$ cat config.mk
export PLATFORM = asap7
export DESIGN_NAME = fetch_unit
export DESIGN_NICKNAME = d
export VERILOG_FILES = /design/src/rtl/fetch_unit.sv
export SDC_FILE = /design/constraint.sdc
export NUM_CORES = 1
export LEC_CHECK = 0
export BUFFER_PORTS_ARGS = -buffer_cell BUFx2_ASAP7_75t_R
export CORE_MARGIN = 1
export CORE_UTILIZATION = 50
export CORNER = BC
export CTS_BUF_LIST = BUFx16f_ASAP7_75t_R
export DETAILED_ROUTE_END_ITERATION = 8
export HOLD_SLACK_MARGIN = 15.0
export PLACE_DENSITY = 0.85
export SETUP_SLACK_MARGIN = 20.0
export SYNTH_ARGS = -nofsm -noshare
export SYNTH_HDL_FRONTEND = slang
export SYNTH_SLANG_ARGS = --single-unit
$ cat constraint.sdc
# times in ps, capacitances in fF
create_clock -name clk -period 780 [get_ports clk]
set_input_delay 0 -clock clk [delete_from_list [all_inputs] [get_ports clk]]
set_output_delay 0 -clock clk [all_outputs]
set_load 1 [all_outputs]
$ cat src/rtl/fetch_unit.sv
`default_nettype none
// ============================================================================
// Module   : fetch_unit
// Function : Instruction-fetch stage. Holds the PC, fetches over a ready
//            handshake, issues one instruction at a time and resolves the
//            next PC from the branch code, ccc field and ALU flags.
//            Optional perf counters are enabled by FETCH_PERF_CNT_EN.
// Revision : 1.0 - initial release
// ============================================================================
module fetch_unit #(
  parameter int                ADDR_W   = 16,
  parameter logic [ADDR_W-1:0] RESET_PC = '0
) (
  input  logic              clk,
  input  logic              rst,
  output logic              imem_req,
  output logic [ADDR_W-1:0] imem_addr,
  input  logic              imem_rdy,
  input  logic [15:0]       imem_data,
  output logic [15:0]       instr,
  output logic              instr_valid,
  output logic [ADDR_W-1:0] pc,
  output logic [ADDR_W-1:0] pc_plus2,
  input  logic [1:0]        branch,
  input  logic [2:0]        flags,
  input  logic [15:0]       rs_data,
  input  logic              stall,
  output logic              halt
`ifdef FETCH_PERF_CNT_EN
  ,
  output logic [15:0]       perf_issued,
  output logic [15:0]       perf_taken
`endif
);

  typedef enum logic [1:0] {
    ST_BOOT  = 2'd0,
    ST_FETCH = 2'd1,
    ST_ISSUE = 2'd2,
    ST_HALT  = 2'd3
  } state_t;

  state_t            r_state;
  state_t            w_state_nxt;
  logic [ADDR_W-1:0] r_pc;
  logic [ADDR_W-1:0] w_pc_nxt;
  logic [15:0]       r_instr;
  logic [15:0]       w_instr_nxt;
  logic [ADDR_W-1:0] w_pc_plus2;
  logic [ADDR_W-1:0] w_rel_tgt;
  logic [ADDR_W-1:0] w_rs_tgt;
  logic              w_cond;
  logic              w_issue_exit;
  logic              w_taken;
  logic              w_z;
  logic              w_v;
  logic              w_n;

  assign w_z = flags[2];
  assign w_v = flags[1];
  assign w_n = flags[0];

  assign w_pc_plus2 = r_pc + ADDR_W'(2);
  // 9-bit signed word offset, converted to a byte offset relative to pc+2
  assign w_rel_tgt  = w_pc_plus2 + {{(ADDR_W-10){r_instr[8]}}, r_instr[8:0], 1'b0};
  assign w_rs_tgt   = ADDR_W'(rs_data);

  always_comb begin
    w_cond = 1'b0;
    case (r_instr[11:9])
      3'b000:  w_cond = !w_z;
      3'b001:  w_cond = w_z;
      3'b010:  w_cond = !w_z && !w_n;
      3'b011:  w_cond = w_n;
      3'b100:  w_cond = w_z || (!w_z && !w_n);
      3'b101:  w_cond = w_n || w_z;
      3'b110:  w_cond = w_v;
      default: w_cond = 1'b1;
    endcase
  end

  always_comb begin
    w_state_nxt  = r_state;
    w_pc_nxt     = r_pc;
    w_instr_nxt  = r_instr;
    imem_req     = 1'b0;
    instr_valid  = 1'b0;
    halt         = 1'b0;
    w_issue_exit = 1'b0;
    w_taken      = 1'b0;
    case (r_state)
      ST_BOOT: w_state_nxt = ST_FETCH;
      ST_FETCH: begin
        imem_req = 1'b1;
        if (imem_rdy) begin
          w_instr_nxt = imem_data;
          w_state_nxt = ST_ISSUE;
        end
      end
      ST_ISSUE: begin
        instr_valid = 1'b1;
        if (!stall) begin
          w_issue_exit = 1'b1;
          w_state_nxt  = ST_FETCH;
          w_pc_nxt     = w_pc_plus2;
          case (branch)
            2'b01: if (w_cond) begin
              w_pc_nxt = w_rel_tgt;
              w_taken  = 1'b1;
            end
            2'b10: if (w_cond) begin
              w_pc_nxt = w_rs_tgt;
              w_taken  = 1'b1;
            end
            2'b11: begin
              w_pc_nxt    = r_pc;
              w_state_nxt = ST_HALT;
            end
            default: ;
          endcase
        end
      end
      ST_HALT: halt = 1'b1;
      default: w_state_nxt = ST_BOOT;
    endcase
  end

  always_ff @(posedge clk) begin
    if (rst) begin
      r_state <= ST_BOOT;
      r_pc    <= RESET_PC;
      r_instr <= 16'h0000;
    end else begin
      r_state <= w_state_nxt;
      r_pc    <= w_pc_nxt;
      r_instr <= w_instr_nxt;
    end
  end

  assign imem_addr = r_pc;
  assign pc        = r_pc;
  assign pc_plus2  = w_pc_plus2;
  assign instr     = r_instr;

`ifdef FETCH_PERF_CNT_EN
  logic [15:0] r_perf_issued;
  logic [15:0] r_perf_taken;

  always_ff @(posedge clk) begin
    if (rst) begin
      r_perf_issued <= 16'h0000;
      r_perf_taken  <= 16'h0000;
    end else begin
      if (w_issue_exit) r_perf_issued <= r_perf_issued + 16'd1;
      if (w_taken)      r_perf_taken  <= r_perf_taken + 16'd1;
    end
  end

  assign perf_issued = r_perf_issued;
  assign perf_taken  = r_perf_taken;
`else
  logic w_unused_perf;
  assign w_unused_perf = w_issue_exit ^ w_taken;
`endif

endmodule
`default_nettype wire

$ cat asap7_excerpts/config.mk
# From asap7/config.mk (excerpt)
# The design's config.mk overrides what is set with ?=.
export DONT_USE_CELLS          = *x1p*_ASAP7* *xp*_ASAP7*
export DONT_USE_CELLS          += SDF* ICG*
export PLACE_DENSITY ?= 0.60
export MIN_ROUTING_LAYER       ?= M2
export MIN_CLK_ROUTING_LAYER   ?= M4
export MAX_ROUTING_LAYER       ?= M7
$ cat asap7_excerpts/tech.lef
# From asap7/lef/asap7_tech_1x_201209.lef (excerpt)
LAYER M2
  TYPE ROUTING ;
  DIRECTION HORIZONTAL ;
  WIDTH 0.018 ;
  PITCH 0.045 0.036 ;
END M2
LAYER M3
  TYPE ROUTING ;
  DIRECTION VERTICAL ;
  PITCH 0.036 ;
  WIDTH 0.018 ;
END M3
LAYER M4
  TYPE ROUTING ;
  DIRECTION HORIZONTAL ;
  PITCH 0.048 ;
  WIDTH 0.024 ;
END M4
LAYER M5
  TYPE ROUTING ;
  DIRECTION VERTICAL ;
  PITCH 0.048 ;
  WIDTH 0.024 ;
END M5
LAYER M6
  TYPE ROUTING ;
  DIRECTION HORIZONTAL ;
  PITCH 0.064 ;
  WIDTH 0.032 ;
END M6
LAYER M7
  TYPE ROUTING ;
  DIRECTION VERTICAL ;
  PITCH 0.064 ;
  WIDTH 0.032 ;
  TYPE ROUTING ;
  DIRECTION VERTICAL ;
END M7
# From asap7/lef/asap7sc7p5t_28_R_1x_220121a.lef (excerpt)
SITE asap7sc7p5t
  CLASS CORE ;
  SIZE 0.054 BY 0.270 ;
END asap7sc7p5t
$ cat asap7_excerpts/setRC.tcl
# From asap7/setRC.tcl (excerpt)
# kohm/um and fF/um, for estimates until the routed wires are extracted.
set_layer_rc -layer M2 -resistance 4.62311E-02 -capacitance 1.84542E-01
set_layer_rc -layer M3 -resistance 3.63251E-02 -capacitance 1.53955E-01
set_layer_rc -layer M4 -resistance 2.03083E-02 -capacitance 1.89434E-01
set_layer_rc -layer M5 -resistance 1.93005E-02 -capacitance 1.71593E-01
set_layer_rc -layer M6 -resistance 1.18619E-02 -capacitance 1.76146E-01
set_layer_rc -layer M7 -resistance 1.25311E-02 -capacitance 1.47030E-01
set_wire_rc -signal -resistance 3.23151E-02 -capacitance 1.73323E-01
set_wire_rc -clock -resistance 5.13971E-02 -capacitance 1.44549E-01
$ cat asap7_excerpts/cells.lib
/* An excerpt, not the whole library; the values are those that the flow read. Cells: for some kinds
   of gate, the type with the most total area after synthesis (run 1). It also covers part of the
   worst setup path after layout (run 1). Delay tables are given for some arcs of that path. Where
   several tables fit an arc's edges, the slowest sets its delay; tables that set no delay on this
   path are left out. The other tables are samples, cut to their first index points. All files have
   the units and conditions of the first. Everything else is left out. */
/* asap7/lib/NLDM/asap7sc7p5t_AO_RVT_FF_nldm_211120.lib.gz */
library (asap7sc7p5t_AO_RVT_FF_nldm_211120) {
  delay_model : table_lookup;
  capacitive_load_unit (1,ff);
  leakage_power_unit : "1pW";
  time_unit : "1ps";
  voltage_unit : "1V";
  nom_temperature : 0;
  nom_voltage : 0.77;
  operating_conditions (PVT_0P77V_0C) {
    process : 1;
    temperature : 0;
    voltage : 0.77;
  }
  lu_table_template (delay_template_7x7_x1) {
    variable_1 : input_net_transition;
    variable_2 : total_output_net_capacitance;
  }
  cell (AO21x1_ASAP7_75t_R) {
    area : 0.08748;
    leakage_power () {
      value : 82.0151;
    }
    pin (Y) {
      direction : output;
      function : "(A1 * A2) + (B)";
      max_capacitance : 46.08;
    }
    pin (A1) {
      direction : input;
      capacitance : 0.620008;
    }
    pin (A2) {
      direction : input;
      capacitance : 0.634173;
    }
    pin (B) {
      direction : input;
      capacitance : 0.634463;
    }
  }
  cell (AO221x2_ASAP7_75t_R) {
    area : 0.16038;
    pin (Y) {
      direction : output;
      function : "(A1 * A2) + (B1 * B2) + (C)";
      max_capacitance : 92.16;
      timing () {
        related_pin : "C";
        timing_sense : positive_unate;
        timing_type : combinational;
        when : "(A1 * !A2 * !B1 * !B2)";
        cell_rise (delay_template_7x7_x1) {
          index_1 ("5, 10, 20, 40, 80, 160, 320");
          index_2 ("1.44, 2.88, 5.76, 11.52, 23.04, 46.08, 92.16");
          values ( \
            "15.7891, 18.2479, 22.4939, 30.3373, 45.6087, 75.9838, 136.641", \
            "17.3737, 19.8283, 24.1346, 31.9724, 47.2223, 77.6203, 138.269", \
            "20.392, 22.8311, 27.071, 34.926, 50.2042, 80.5945, 141.252", \
            "25.2008, 27.6933, 31.9992, 39.8887, 55.1805, 85.5577, 146.226", \
            "31.5062, 34.182, 38.5503, 46.4678, 61.8516, 92.1894, 152.877", \
            "39.5774, 42.5235, 47.1447, 55.1648, 70.4532, 100.846, 161.828", \
            "49.4332, 52.8151, 57.9137, 66.1946, 81.5256, 111.844, 172.431" \
          );
        }
      }
    }
    pin (A1) {
      direction : input;
      capacitance : 0.523944;
    }
    pin (A2) {
      direction : input;
      capacitance : 0.489429;
    }
    pin (B1) {
      direction : input;
      capacitance : 0.570629;
    }
    pin (B2) {
      direction : input;
      capacitance : 0.537131;
    }
    pin (C) {
      direction : input;
      capacitance : 0.533998;
    }
  }
}
/* asap7/lib/NLDM/asap7sc7p5t_INVBUF_RVT_FF_nldm_220122.lib.gz */
library (asap7sc7p5t_INVBUF_RVT_FF_nldm_211120) {
  cell (BUFx2_ASAP7_75t_R) {
    area : 0.0729;
    leakage_power () {
      value : 86.9786;
    }
    pin (Y) {
      direction : output;
      function : "A";
      max_capacitance : 92.16;
    }
    pin (A) {
      direction : input;
      capacitance : 0.577042;
    }
  }
}
/* asap7/lib/NLDM/asap7sc7p5t_OA_RVT_FF_nldm_211120.lib.gz */
library (asap7sc7p5t_OA_RVT_FF_nldm_211120) {
  cell (OA211x2_ASAP7_75t_R) {
    area : 0.11664;
    leakage_power () {
      value : 109.87;
    }
    pin (Y) {
      direction : output;
      function : "(A1 * B * C) + (A2 * B * C)";
      max_capacitance : 92.16;
    }
    pin (A1) {
      direction : input;
      capacitance : 0.541166;
    }
    pin (A2) {
      direction : input;
      capacitance : 0.570419;
    }
    pin (B) {
      direction : input;
      capacitance : 0.437017;
    }
    pin (C) {
      direction : input;
      capacitance : 0.447261;
    }
  }
}
/* asap7/lib/NLDM/asap7sc7p5t_SIMPLE_RVT_FF_nldm_211120.lib.gz */
library (asap7sc7p5t_SIMPLE_RVT_FF_nldm_250407) {
  lu_table_template (delay_template_7x7) {
    variable_1 : input_net_transition;
    variable_2 : total_output_net_capacitance;
  }
  cell (OR3x1_ASAP7_75t_R) {
    area : 0.08748;
    pin (Y) {
      direction : output;
      function : "(A) + (B) + (C)";
      max_capacitance : 46.08;
      timing () {
        related_pin : "C";
        timing_sense : positive_unate;
        timing_type : combinational;
        cell_rise (delay_template_7x7) {
          index_1 ("5, 10, 20, 40, 80, 160, 320");
          index_2 ("0.72, 1.44, 2.88, 5.76, 11.52, 23.04, 46.08");
          values ( \
            "10.8984, 13.0172, 16.9539, 24.597, 39.7322, 69.8969, 130.182", \
            "12.4113, 14.5187, 18.4588, 26.1108, 41.2496, 71.4242, 131.708", \
            "14.7393, 16.8763, 20.8382, 28.5118, 43.6501, 73.8288, 134.117", \
            "17.8005, 19.9272, 23.8788, 31.6035, 46.7855, 76.967, 137.253", \
            "21.6084, 23.808, 27.7813, 35.4523, 50.6587, 80.9471, 141.223", \
            "25.9716, 28.3187, 32.3584, 40.0004, 55.161, 85.4312, 145.828", \
            "30.2897, 32.9938, 37.2937, 44.9949, 60.1858, 90.4715, 150.883" \
          );
        }
      }
    }
    pin (A) {
      direction : input;
      capacitance : 0.653695;
    }
    pin (B) {
      direction : input;
      capacitance : 0.613187;
    }
    pin (C) {
      direction : input;
      capacitance : 0.646268;
    }
  }
  cell (XNOR2x2_ASAP7_75t_R) {
    area : 0.16038;
    cell_leakage_power : 154.365;
    leakage_power () {
      value : 154.365;
    }
    pin (Y) {
      direction : output;
      function : "(A * B) + (!A * !B)";
      max_capacitance : 92.16;
      timing () {
        related_pin : "A";
        timing_sense : negative_unate;
        timing_type : combinational;
        when : "!B";
        cell_fall (delay_template_7x7) {
          index_1 ("5, 10, 20, 40, 80, 160, 320");
          index_2 ("1.44, 2.88, 5.76, 11.52, 23.04, 46.08, 92.16");
          values ( \
            "24.3923, 26.9705, 31.2209, 38.5951, 52.3085, 79.1739, 132.686", \
            "25.8455, 28.4222, 32.6686, 40.0431, 53.757, 80.6334, 134.165", \
            "28.2334, 30.7988, 35.0457, 42.4132, 56.1296, 83.0013, 136.508", \
            "31.4746, 34.0404, 38.2794, 45.6578, 59.3704, 86.2208, 139.728", \
            "35.9253, 38.4857, 42.7374, 50.1081, 63.826, 90.6592, 144.152", \
            "41.8263, 44.3964, 48.6466, 56.0365, 69.7574, 96.5921, 150.071", \
            "49.7777, 52.2602, 56.5202, 63.9578, 77.6851, 104.574, 158.075" \
          );
        }
      }
    }
    pin (A) {
      direction : input;
      capacitance : 1.08224;
    }
    pin (B) {
      direction : input;
      capacitance : 1.01434;
    }
  }
}
/* asap7/lib/NLDM/asap7sc7p5t_SEQ_RVT_FF_nldm_220123.lib */
library (asap7sc7p5t_SEQ_RVT_FF_nldm_220123) {
  power_lut_template (passive_power_template_7x1) {
    variable_1 : input_transition_time;
  }
  cell (DFFHQNx1_ASAP7_75t_R) {
    area : 0.2916;
    leakage_power () {
      value : 150.698;
    }
    pin (QN) {
      direction : output;
      function : "IQN";
      max_capacitance : 46.08;
    }
    pin (CLK) {
      direction : input;
      capacitance : 0.52201;
      internal_power () {
        when : "(!D * !QN)";
        fall_power (passive_power_template_7x1) {
          index_1 ("5, 10, 20");
          values ( \
            "0.729938, 0.724046, 0.718802" \
          );
        }
      }
    }
    pin (D) {
      direction : input;
      capacitance : 0.62135;
    }
    ff (IQN,IQNN) {
      clocked_on : "CLK";
      next_state : "!D";
    }
  }
}
# Word level (Yosys, flattened, before mapping)
# Index checks and enable logic that the tools add are counted.
dict set report op_classes {
  muxes 11
  n_bitwise 2
  n_reduce_logical 11
  n_eq_ne 14
  n_addsub 2
}
# op count
set op_table {}
lappend op_table {{$pmux W16 S3} 1}
lappend op_table {{$mux W16} 2}
lappend op_table {{$add A16 B16 Y16} 1}
lappend op_table {{$add A16 B2 Y16 const B} 1}
lappend op_table {{$eq A3 B3 Y1 const B} 3}
lappend op_table {{$eq A2 B2 Y1 const B} 4}
lappend op_table {{$pmux W1 S7} 1}
lappend op_table {{$eq A3 B2 Y1 const B} 2}
lappend op_table {{$mux W2} 3}
lappend op_table {{$pmux W2 S3} 1}
lappend op_table {{$reduce_and A3 Y1} 2}
lappend op_table {{$eq A2 B1 Y1 const B} 2}
lappend op_table {{$ne A2 B2 Y1 const B} 2}
lappend op_table {{$eq A3 B1 Y1 const B} 1}
lappend op_table {{$logic_not A3 Y1} 1}
lappend op_table {{$mux W1} 3}
lappend op_table {{$reduce_bool A3 Y1} 1}
lappend op_table {{$logic_not A1 Y1} 2}
lappend op_table {{$logic_not A2 Y1} 1}
lappend op_table {{$logic_or A1 B1 Y1} 2}
lappend op_table {{$not A1 Y1} 2}
lappend op_table {{$reduce_and A2 Y1} 1}
lappend op_table {{$logic_and A1 B1 Y1} 1}
dict set report totals {
  ff_bits 34
  wordCells 43
  input_bits 41
  out_inout_bits 67
}

# Depth between registers and ports, before layout
# Gate-level depths: netlist (run 1).
dict set report depth {
  ltp_word 6
  depth_mapped 13
}

# Worst setup path after synthesis (run 1)
# No wires, ideal clock.
dict set report synth_timing {
  kind {register to register}
  startpoint {reg r_pc[1] (netlist: imem_addr[1])}
  endpoint {reg r_pc[12] (netlist: imem_addr[12])}
  arrival_ps 334.5
  synth_period_minus_slack_ps 349.7
  stages_incl_launch_ff 14
  path_slack_ps 430.3
  n_path_buf 1
  setup_time_ps 15.3
  cell_sequence {DFFHQNx1 > BUFx3 > XNOR2x2 > INVx1 > FAx1 > FAx1 > NOR2x1 > AO221x1 > OA211x2 > AO222x2 > NAND2x2 > OR3x1 > AND5x1 > AO221x2}
}
dict set report synth_between {
  elab_chain_cells 4
  elab_cells_between_ends 5
  classes_between {add/sub (2); mux (3)}
}
# element line_no
set synth_rtl {}
lappend synth_rtl {{start: declaration} 45} ;# logic [ADDR_W-1:0] r_pc;
lappend synth_rtl {{start signal: assignment} 135} ;# r_pc <= w_pc_nxt;
lappend synth_rtl {{$add A16 B2 Y16} 63} ;# assign w_pc_plus2 = r_pc + ADDR_W'(2);
lappend synth_rtl {{net pc_plus2[2]} 23} ;# output logic [ADDR_W-1:0] pc_plus2,
lappend synth_rtl {{$add A16 B16 Y16} 65} ;# assign w_rel_tgt = w_pc_plus2 + {{(ADDR_W-10){r_instr[8]}}, r_instr[8:0], 1'b0};
lappend synth_rtl {{$mux W16} 107} ;# 2'b01: if (w_cond) begin
lappend synth_rtl {{$pmux W16 S3} 106} ;# case (branch)
# The timed path passes the listed nets, and every way through them passes these cells.
# A chain may end at the register's enable or synchronous reset.

# Worst setup path in the final report (run 1)
dict set report layout_timing {
  startpoint {reg r_pc[1] (netlist: imem_addr[1])}
  endpoint {reg r_pc[12] (netlist: imem_addr[12])}
}
dict set report layout_between {
  elab_chain_cells 4
  elab_cells_between_ends 5
  classes_between {add/sub (2); mux (3)}
}
# element line_no
set layout_rtl {}
lappend layout_rtl {{$add A16 B2 Y16 (*)} 63}
lappend layout_rtl {{$add A16 B16 Y16} 65}
lappend layout_rtl {{$mux W16} 107}
lappend layout_rtl {{$pmux W16 S3 (*)} 106}
# Every way passes the cells marked *; elsewhere a longest branch is shown, timed or not.

# Use of the excerpt's cells after synthesis (run 1)
# lib_cell count total_area_um2
set synth_cell_usage {}
lappend synth_cell_usage {DFFHQNx1 34 9.914}
lappend synth_cell_usage {OA211x2 30 3.499}
lappend synth_cell_usage {AO21x1 36 3.149}
lappend synth_cell_usage {XNOR2x2 19 3.047}
lappend synth_cell_usage {BUFx2 39 2.843}
lappend synth_cell_usage {OR3x1 15 1.312}
lappend synth_cell_usage {AO221x2 1 0.160}
lappend synth_cell_usage {{types not in the excerpt (35)} 246 23.518}
lappend synth_cell_usage {{all cells} 420 47.443}

# Slew, load and delay along the final worst setup path (run 1)
# With extracted wires. A load is pins plus wire; the timer also models wire resistance, so a delay can differ from the table's value at that load.
dict set report layout_path_start {
  kind {register to register}
  launch_clk_at_ps 30.9
}
# lib_cell arc edges input_wire_delay_ps input_slew_ps fanout output_load_fF arc_delay_ps
set layout_path_arcs {}
lappend layout_path_arcs {DFFHQNx1 CLK->QN rise->rise 0.0 8.6 9 7.97 58.2}
lappend layout_path_arcs {XNOR2x2 A->Y rise->fall 1.4 57.1 3 2.78 35.6}
lappend layout_path_arcs {INVx1 A->Y fall->rise 0.3 13.0 2 3.11 14.1}
lappend layout_path_arcs {FAx1 B->CON rise->fall 0.3 21.8 3 3.03 26.6}
lappend layout_path_arcs {FAx1 CI->CON fall->rise 0.1 38.6 3 3.73 39.8}
lappend layout_path_arcs {NOR2x1 B->Y rise->fall 0.2 60.3 1 0.60 12.0}
lappend layout_path_arcs {AO221x1 C->Y fall->fall 0.0 14.2 3 2.36 28.2}
lappend layout_path_arcs {OA211x2 A2->Y fall->fall 0.3 17.7 3 1.93 26.8}
lappend layout_path_arcs {AO222x2 B2->Y fall->fall 0.1 12.5 1 2.11 33.5}
lappend layout_path_arcs {NAND2x2 A->Y fall->rise 0.2 13.9 4 4.63 14.7}
lappend layout_path_arcs {OR3x1 C->Y rise->rise 1.0 20.5 2 1.71 17.7}
lappend layout_path_arcs {AND5x1 D->Y rise->rise 0.1 13.3 1 0.65 30.0}
lappend layout_path_arcs {AO221x2 C->Y rise->rise 0.1 12.7 1 0.75 17.0}
dict set report layout_path_end {
  arrival_ps 389.4
  required_ps 801.6
  path_slack_ps 412.2
}

==> impl_metrics.ini, run 1 <==
[critical_path]
crit_path_max_fanout = 9
rr_worst_depth = 12
crit_slowest_cell = DFFHQNx1
r2r_setup_slack_ps = 412
r2r_start = imem_addr[1]
critPathRequiredTime_ps = 802
max_stage_delay_ps = 58
setup.worst_path.class = reg2reg
r2r-end = imem_addr[12]
cp-start-kind = flip-flop
arrival_ps = 389
cp_common_cell = FAx1
end_kind = flip-flop
cp_cell_sequence = XNOR2x2, INVx1, FAx1, FAx1, NOR2x1, AO221x1, OA211x2, AO222x2, NAND2x2, OR3x1, AND5x1, AO221x2

[clocking]
cts_buffers = 5
clock-sinks = 34
clock_latency_ps = 33
cts.path.max_buffers = 2
cts_tree = built
cts-resized-gates = 0
h-tree-depth = 2
clk_pin_slew_ps = 9
cts_root_buf = BUFx16f

[global_routing]
grt_use_total_pct = 11.42
grt_max_degree = 30
grt_pass1_vias = 4326
grt_pass1_wl_um = 2066
grt-ovfl-total = 0

[timing]
hold_viol = 0
setup_tns_ps = 0
max_freq_ghz = 2.719
clock_skew_ps = 2.789
layout_setup_ws_ps = 412.2
timing.final.crit_share_pct = 47.15
layout_min_cycle_time_ps = 367.8
drv_slew = 0
tightest_slew_ps = 139.8
whs_ps = 17.37
max-slew-margin-rel_pct = 56.33
rsz0062_at_grt = no
setup_viol = 0

[pwr]
p_total_mw = 0.2356
seq_power_share_pct = 32.4
power_frac_comb_pct = 28.3
power.switching_mw = 0.06902
p_leak_nw = 41.48
irDropWorstVdd_v = 0.001843
p_int_mw = 0.1665
switching_share_pct = 29.30
power_density_nw_per_um2 = 3854
clockPowerShare_pct = 39.3

[logic_synthesis]
synth_area_sq_um = 47.44
seq_area_frac_synth_pct = 20.90
syn_avg_cell_area_sq_um = 0.1130
synthesis.instances = 420
yosys_warnings = 1
synth_cell_type_count = 42
ys_ff_latch = 34
async_reset_ff_share_pct = 0
synth_fp_nets = 463
synthFlopType = DFFHQNx1

[finish]
final_common_cell = BUFx2
area_growth_pct = 28.86
most-common-layout-cells = BUFx2, INVx1, AO21x1, DFFHQNx1
final_cells = 634
insertedDiodeCount = 0
nets = 606
drive_gt1_share_pct = 54.43
n_fill_cell = 446

[floorplan]
start_util_pct = 51.94
die_w_um = 11.74
core_area_sq_um = 91.34
die_h_um = 11.74
rows = 35
pin_count = 108
fp.dieArea_sq_um = 137.8

[routing]
final_antenna_net_count = 0
drt_pass1_iterations = 4
wl_m3_um = 666
wl_per_cell_um = 2.071
dr_wl_m4_um = 168
m2Wirelength_um = 438
routed_via_density = 7.484
drc = 0
drtIter0Drc = 85
wl_um = 1313
num_vias = 4745

[min_path]
hp-class = in2reg
min_from = rs_data[9]
min_to = imem_addr[9]
holdPathStages = 5

[place]
port_buffers = 107
pre_cts_slack_ps = 413.0
dp_cells = 555
dpl.hpwl_um = 921.8
gp_congestion = 0.5666

[outcome]
status = complete, no violations

[flow_run]
cap_violations = 0
==> registers in the layout, summed over array words and instances (netlist names) <==
signal	count
r_state	2
imem_addr	16
instr	16
==> logic make-up after synthesis <==
kind of cell             after synthesis  synth area share, %
AND/OR/NAND/NOR                      132                26.58
buffers and inverters                 96                11.95
AO/OA/AOI/OAI                        133                32.02
flip-flops                            34                20.90
adder cells (fa/ha/maj)                4                1.414
XOR/XNOR                              21                7.130
==> cells in the mapped netlist, drive strengths merged (2+ instances only) <==
| master | n | area (sq um) |
|---|---|---|
| AND2 | 18 | 1.575 |
| AND3 | 21 | 1.837 |
| AND4 | 4 | 0.4082 |
| AND5 | 4 | 0.4666 |
| AO21 | 36 | 3.149 |
| AO221 | 16 | 2.347 |
| AOI21 | 5 | 0.5832 |
| AOI211 | 4 | 0.6998 |
| BUF | 43 | 3.339 |
| DFFHQN | 34 | 9.914 |
| FA | 2 | 0.4082 |
| INV | 53 | 2.333 |
| MAJ | 2 | 0.2624 |
| NAND2 | 24 | 2.216 |
| NAND3 | 2 | 0.3208 |
| NOR2 | 14 | 1.225 |
| NOR3 | 5 | 0.8019 |
| OA21 | 30 | 3.062 |
| OA211 | 30 | 3.499 |
| OAI21 | 4 | 0.4666 |
| OR2 | 11 | 0.9623 |
| OR3 | 17 | 1.516 |
| OR4 | 8 | 0.8165 |
| OR5 | 4 | 0.4666 |
| XNOR2 | 20 | 3.222 |
==> critical path, delay by kind of cell, from the launching register on <==
kind                       cells  cell delay, ps
AOI/OAI and AO/OA              4             106
DFF                            1              58
adders and majority gates      2              66
buffers and inverters          1              14
and+or+nand+nor                4              74
xor gates and xnor gates       1              36
==> area by class of cell <==
| cell class | instances | area [sq um] | share of cell area [%] |
|---|---|---|---|
| Sequential cell | 34 | 9.914 | 16.22 |
| Clock buffer | 5 | 1.604 | 2.623 |
| Tap cell | 70 | 2.041 | 3.339 |
| Inverter | 53 | 2.333 | 3.816 |
| Clock inverter | 3 | 0.2041 | 0.3339 |
| Multi-Input combinational cell | 290 | 31.86 | 52.11 |
| Timing Repair Buffer | 179 | 13.18 | 21.56 |
==> through the flow <==
stage	cell area [sq um]	utilization (%)
final	61.13	66.93
after global routing	61.13	66.93
after CTS	61.13	66.93
after global placement	53.95	59.06
after detailed placement	54.15	59.28
after floorplan	47.44	-
==> layer usage <==
layer	track usage [%]	share of wire [%]
M7	0	0
M6	0	0
M5	2.148	3.0
M4	3.654	13
M3	24.99	51
M2	24.26	33
==> power groups by stage <==
stage | Sequential [mW] | Clock (mW) | Combinational (mW)
floorplan | 0.0756 | 0 | 0.0464
global placement | 0.0776 | 0 | 0.0558
detailed placement | 0.0778 | 0 | 0.0574
CTS | 0.0763 | 0.0920 | 0.0659
global route | 0.0765 | 0.0940 | 0.0692
finish | 0.0763 | 0.0925 | 0.0668
==> worst max path at each step <==
stage,cells after the start,slack (ps),to,from
4_1_cts,12,415,imem_addr[12],imem_addr[1]
2_1_floorplan,13,430,imem_addr[12],imem_addr[1]
6_report,12,412,imem_addr[12],imem_addr[1]
3_5_place_dp,12,413,imem_addr[12],imem_addr[1]
3_3_place_gp,12,422,imem_addr[12],imem_addr[1]
5_1_grt,12,405,imem_addr[12],imem_addr[1]
==> repair_timing <==
action,CTS,global route
hold endpoints to repair,27,0
hold buffers,71,0
setup buffers,0,0
No activity file was read; power rests on OpenSTA's default activity.
==> inputs of run 2 (changes only) <==
- CORE_UTILIZATION: 50 -> 49
- PLACE_DENSITY: 0.85 -> 0.86
- clock period: 780 -> 310 ps (I/O delays scaled with it)
==> impl_metrics.ini, run 2 (same netlist as run 1, synthesis figures left out) <==
[timing]
setup_viol = 7
setup_tns_ps = -50.91
layout_setup_ws_ps = -17.67
hold_viol = 0
max-slew-margin-rel_pct = 54.04
timing.final.crit_share_pct = 105.7
max_freq_ghz = 3.052
clock_skew_ps = 1.948
layout_min_cycle_time_ps = 327.7
rsz0062_at_grt = yes
tightest_slew_ps = 147.1
drv_slew = 0

[finish]
register_area_sq_um = 9.914
drive_gt1_share_pct = 58.62
final_area_sq_um = 65.36
final_cells = 681
multi_input_area_sq_um = 31.99
n_fill_cell = 457
most-common-layout-cells = BUFx2, INVx1, BUFx3, AO21x1, DFFHQNx1
area_growth_pct = 37.77
nets = 652
final_common_cell = BUFx2
insertedDiodeCount = 0

[critical_path]
r2r_start = imem_addr[2]
setup.worst_path.class = reg2reg
cp-start-kind = flip-flop
max_stage_delay_ps = 40
r2r-end = imem_addr[12]
crit_slowest_cell = DFFHQNx1
rr_worst_depth = 12
cp_cell_sequence = XNOR2x2, INVx2, FAx1, FAx1, NOR2x1, AO221x1, OA211x2, AO222x2, NAND2x2, OR3x1, AND5x1, AO221x2
r2r_setup_slack_ps = -18
critPathRequiredTime_ps = 332
cp_common_cell = FAx1
end_kind = flip-flop
crit_start = imem_addr[2]
arrival_ps = 350
crit_path_max_fanout = 4

[clocking]
cts_tree = built
h-tree-depth = 2
clock_latency_ps = 32
cts_buffers = 5
cts.path.max_buffers = 2
clk_pin_slew_ps = 8
cts_root_buf = BUFx16f
clock-sinks = 34

[pwr]
power.switching_mw = 0.1722
irDropWorstVdd_v = 0.003591
p_total_mw = 0.5963
p_leak_nw = 47.81
seq_power_share_pct = 31.8
p_int_mw = 0.4240
clockPowerShare_pct = 38.0
power_density_nw_per_um2 = 9123
power_frac_comb_pct = 30.2
switching_share_pct = 28.88

[global_routing]
grt_pass1_vias = 4769
grt_pass1_wl_um = 2231
grt_max_degree = 30
grt-ovfl-total = 0
grt_use_total_pct = 12.26

[min_path]
holdPathStages = 5
hp-class = in2reg
min_from = rs_data[9]
min_to = imem_addr[9]

[floorplan]
core_area_sq_um = 95.00
fp.dieArea_sq_um = 140.2
pin_count = 108
rows = 36
die_h_um = 11.84
start_util_pct = 49.94
die_w_um = 11.84

[place]
port_buffers = 107
dp_cells = 597
dpl.hpwl_um = 975
gp_congestion = 0.5813
place_area_sq_um = 57.72

[outcome]
violations = negative setup slack
status = finished with violations

[routing]
num_vias = 4966
wl_per_cell_um = 2.065
routed_via_density = 7.292
drtIter0Drc = 170
drt_pass1_iterations = 4
drc = 0
final_antenna_net_count = 0
wl_um = 1406

[flow_run]
cap_violations = 0
[run 2: cell types whose count changed in the layout (fill, tap and decap cells not counted), moves of 2 or more]
cell / previous run / this run
INVx1: 53 / 50
BUFx6f: 0 / 3
BUFx3: 0 / 44
INVx2: 2 / 4
[run 2: area by class of cell]
class / count / share of cell area, %
clock inverter: 2 / 0.2008
inverter: 53 / 3.614
clock buffer: 5 / 2.454
multi-input combinational: 290 / 48.94
timing repair buffer: 225 / 26.41
tap: 72 / 3.212
sequential: 34 / 15.17
[run 2: worst max path at each step]
stage | end | slack, ps | cells after the start
floorplan | imem_addr[12] | -30 | 13
global placement | imem_addr[12] | -15 | 12
detailed placement | imem_addr[12] | -21 | 12
CTS | imem_addr[12] | -17 | 12
global route | imem_addr[12] | -27 | 12
finish | imem_addr[12] | -18 | 12
[run 2: repair_timing]
action | CTS | global route
endpoints found under the setup margin | 9 | 11
gates resized for setup | 5 | 0
hold buffers | 71 | 0
setup buffers | 5 | 1
hold endpoints to repair | 27 | 0
pin swaps | 21 | 6
[run 2: worst max-delay path: cells and delay by family (launching register included)]
| kind | cells | cell delay [ps] |
|---|---|---|
| AO/OA/AOI/OAI | 4 | 107 |
| XOR/XNOR | 1 | 30 |
| adder cells (fa/ha/maj) | 2 | 61 |
| buffers and inverters | 1 | 9 |
| flip-flops | 1 | 40 |
| AND/OR/NAND/NOR | 4 | 69 |
[run 2: through the flow]
step / hold slack, ps / utilization, % / worst slack [ps]
CTS: 16.67 / 68.71 / -16.52
finish: 16.98 / 68.80 / -17.67
global route: 17.97 / 68.80 / -27.12
detailed placement: 15.81 / 60.76 / -21.21
global placement: 16.34 / 60.76 / -14.90
floorplan: -4.735 / - / -29.51
[run 2: power groups by stage]
stage	combinational [mW]	clock (mW)	sequential, mW
finish	0.180	0.227	0.190
global route	0.187	0.233	0.190
CTS	0.177	0.227	0.189
detailed placement	0.155	0	0.193
global placement	0.153	0	0.193
floorplan	0.117	0	0.190
[run 2: layer usage]
metal	global-route usage [%]	wire length (um)	up-vias
M7	0	0	-
M6	0	0	0
M5	2.319	46	0
M4	4.013	209	69
M3	27.21	718	517
M2	25.53	432	2536
M1	-	-	1844
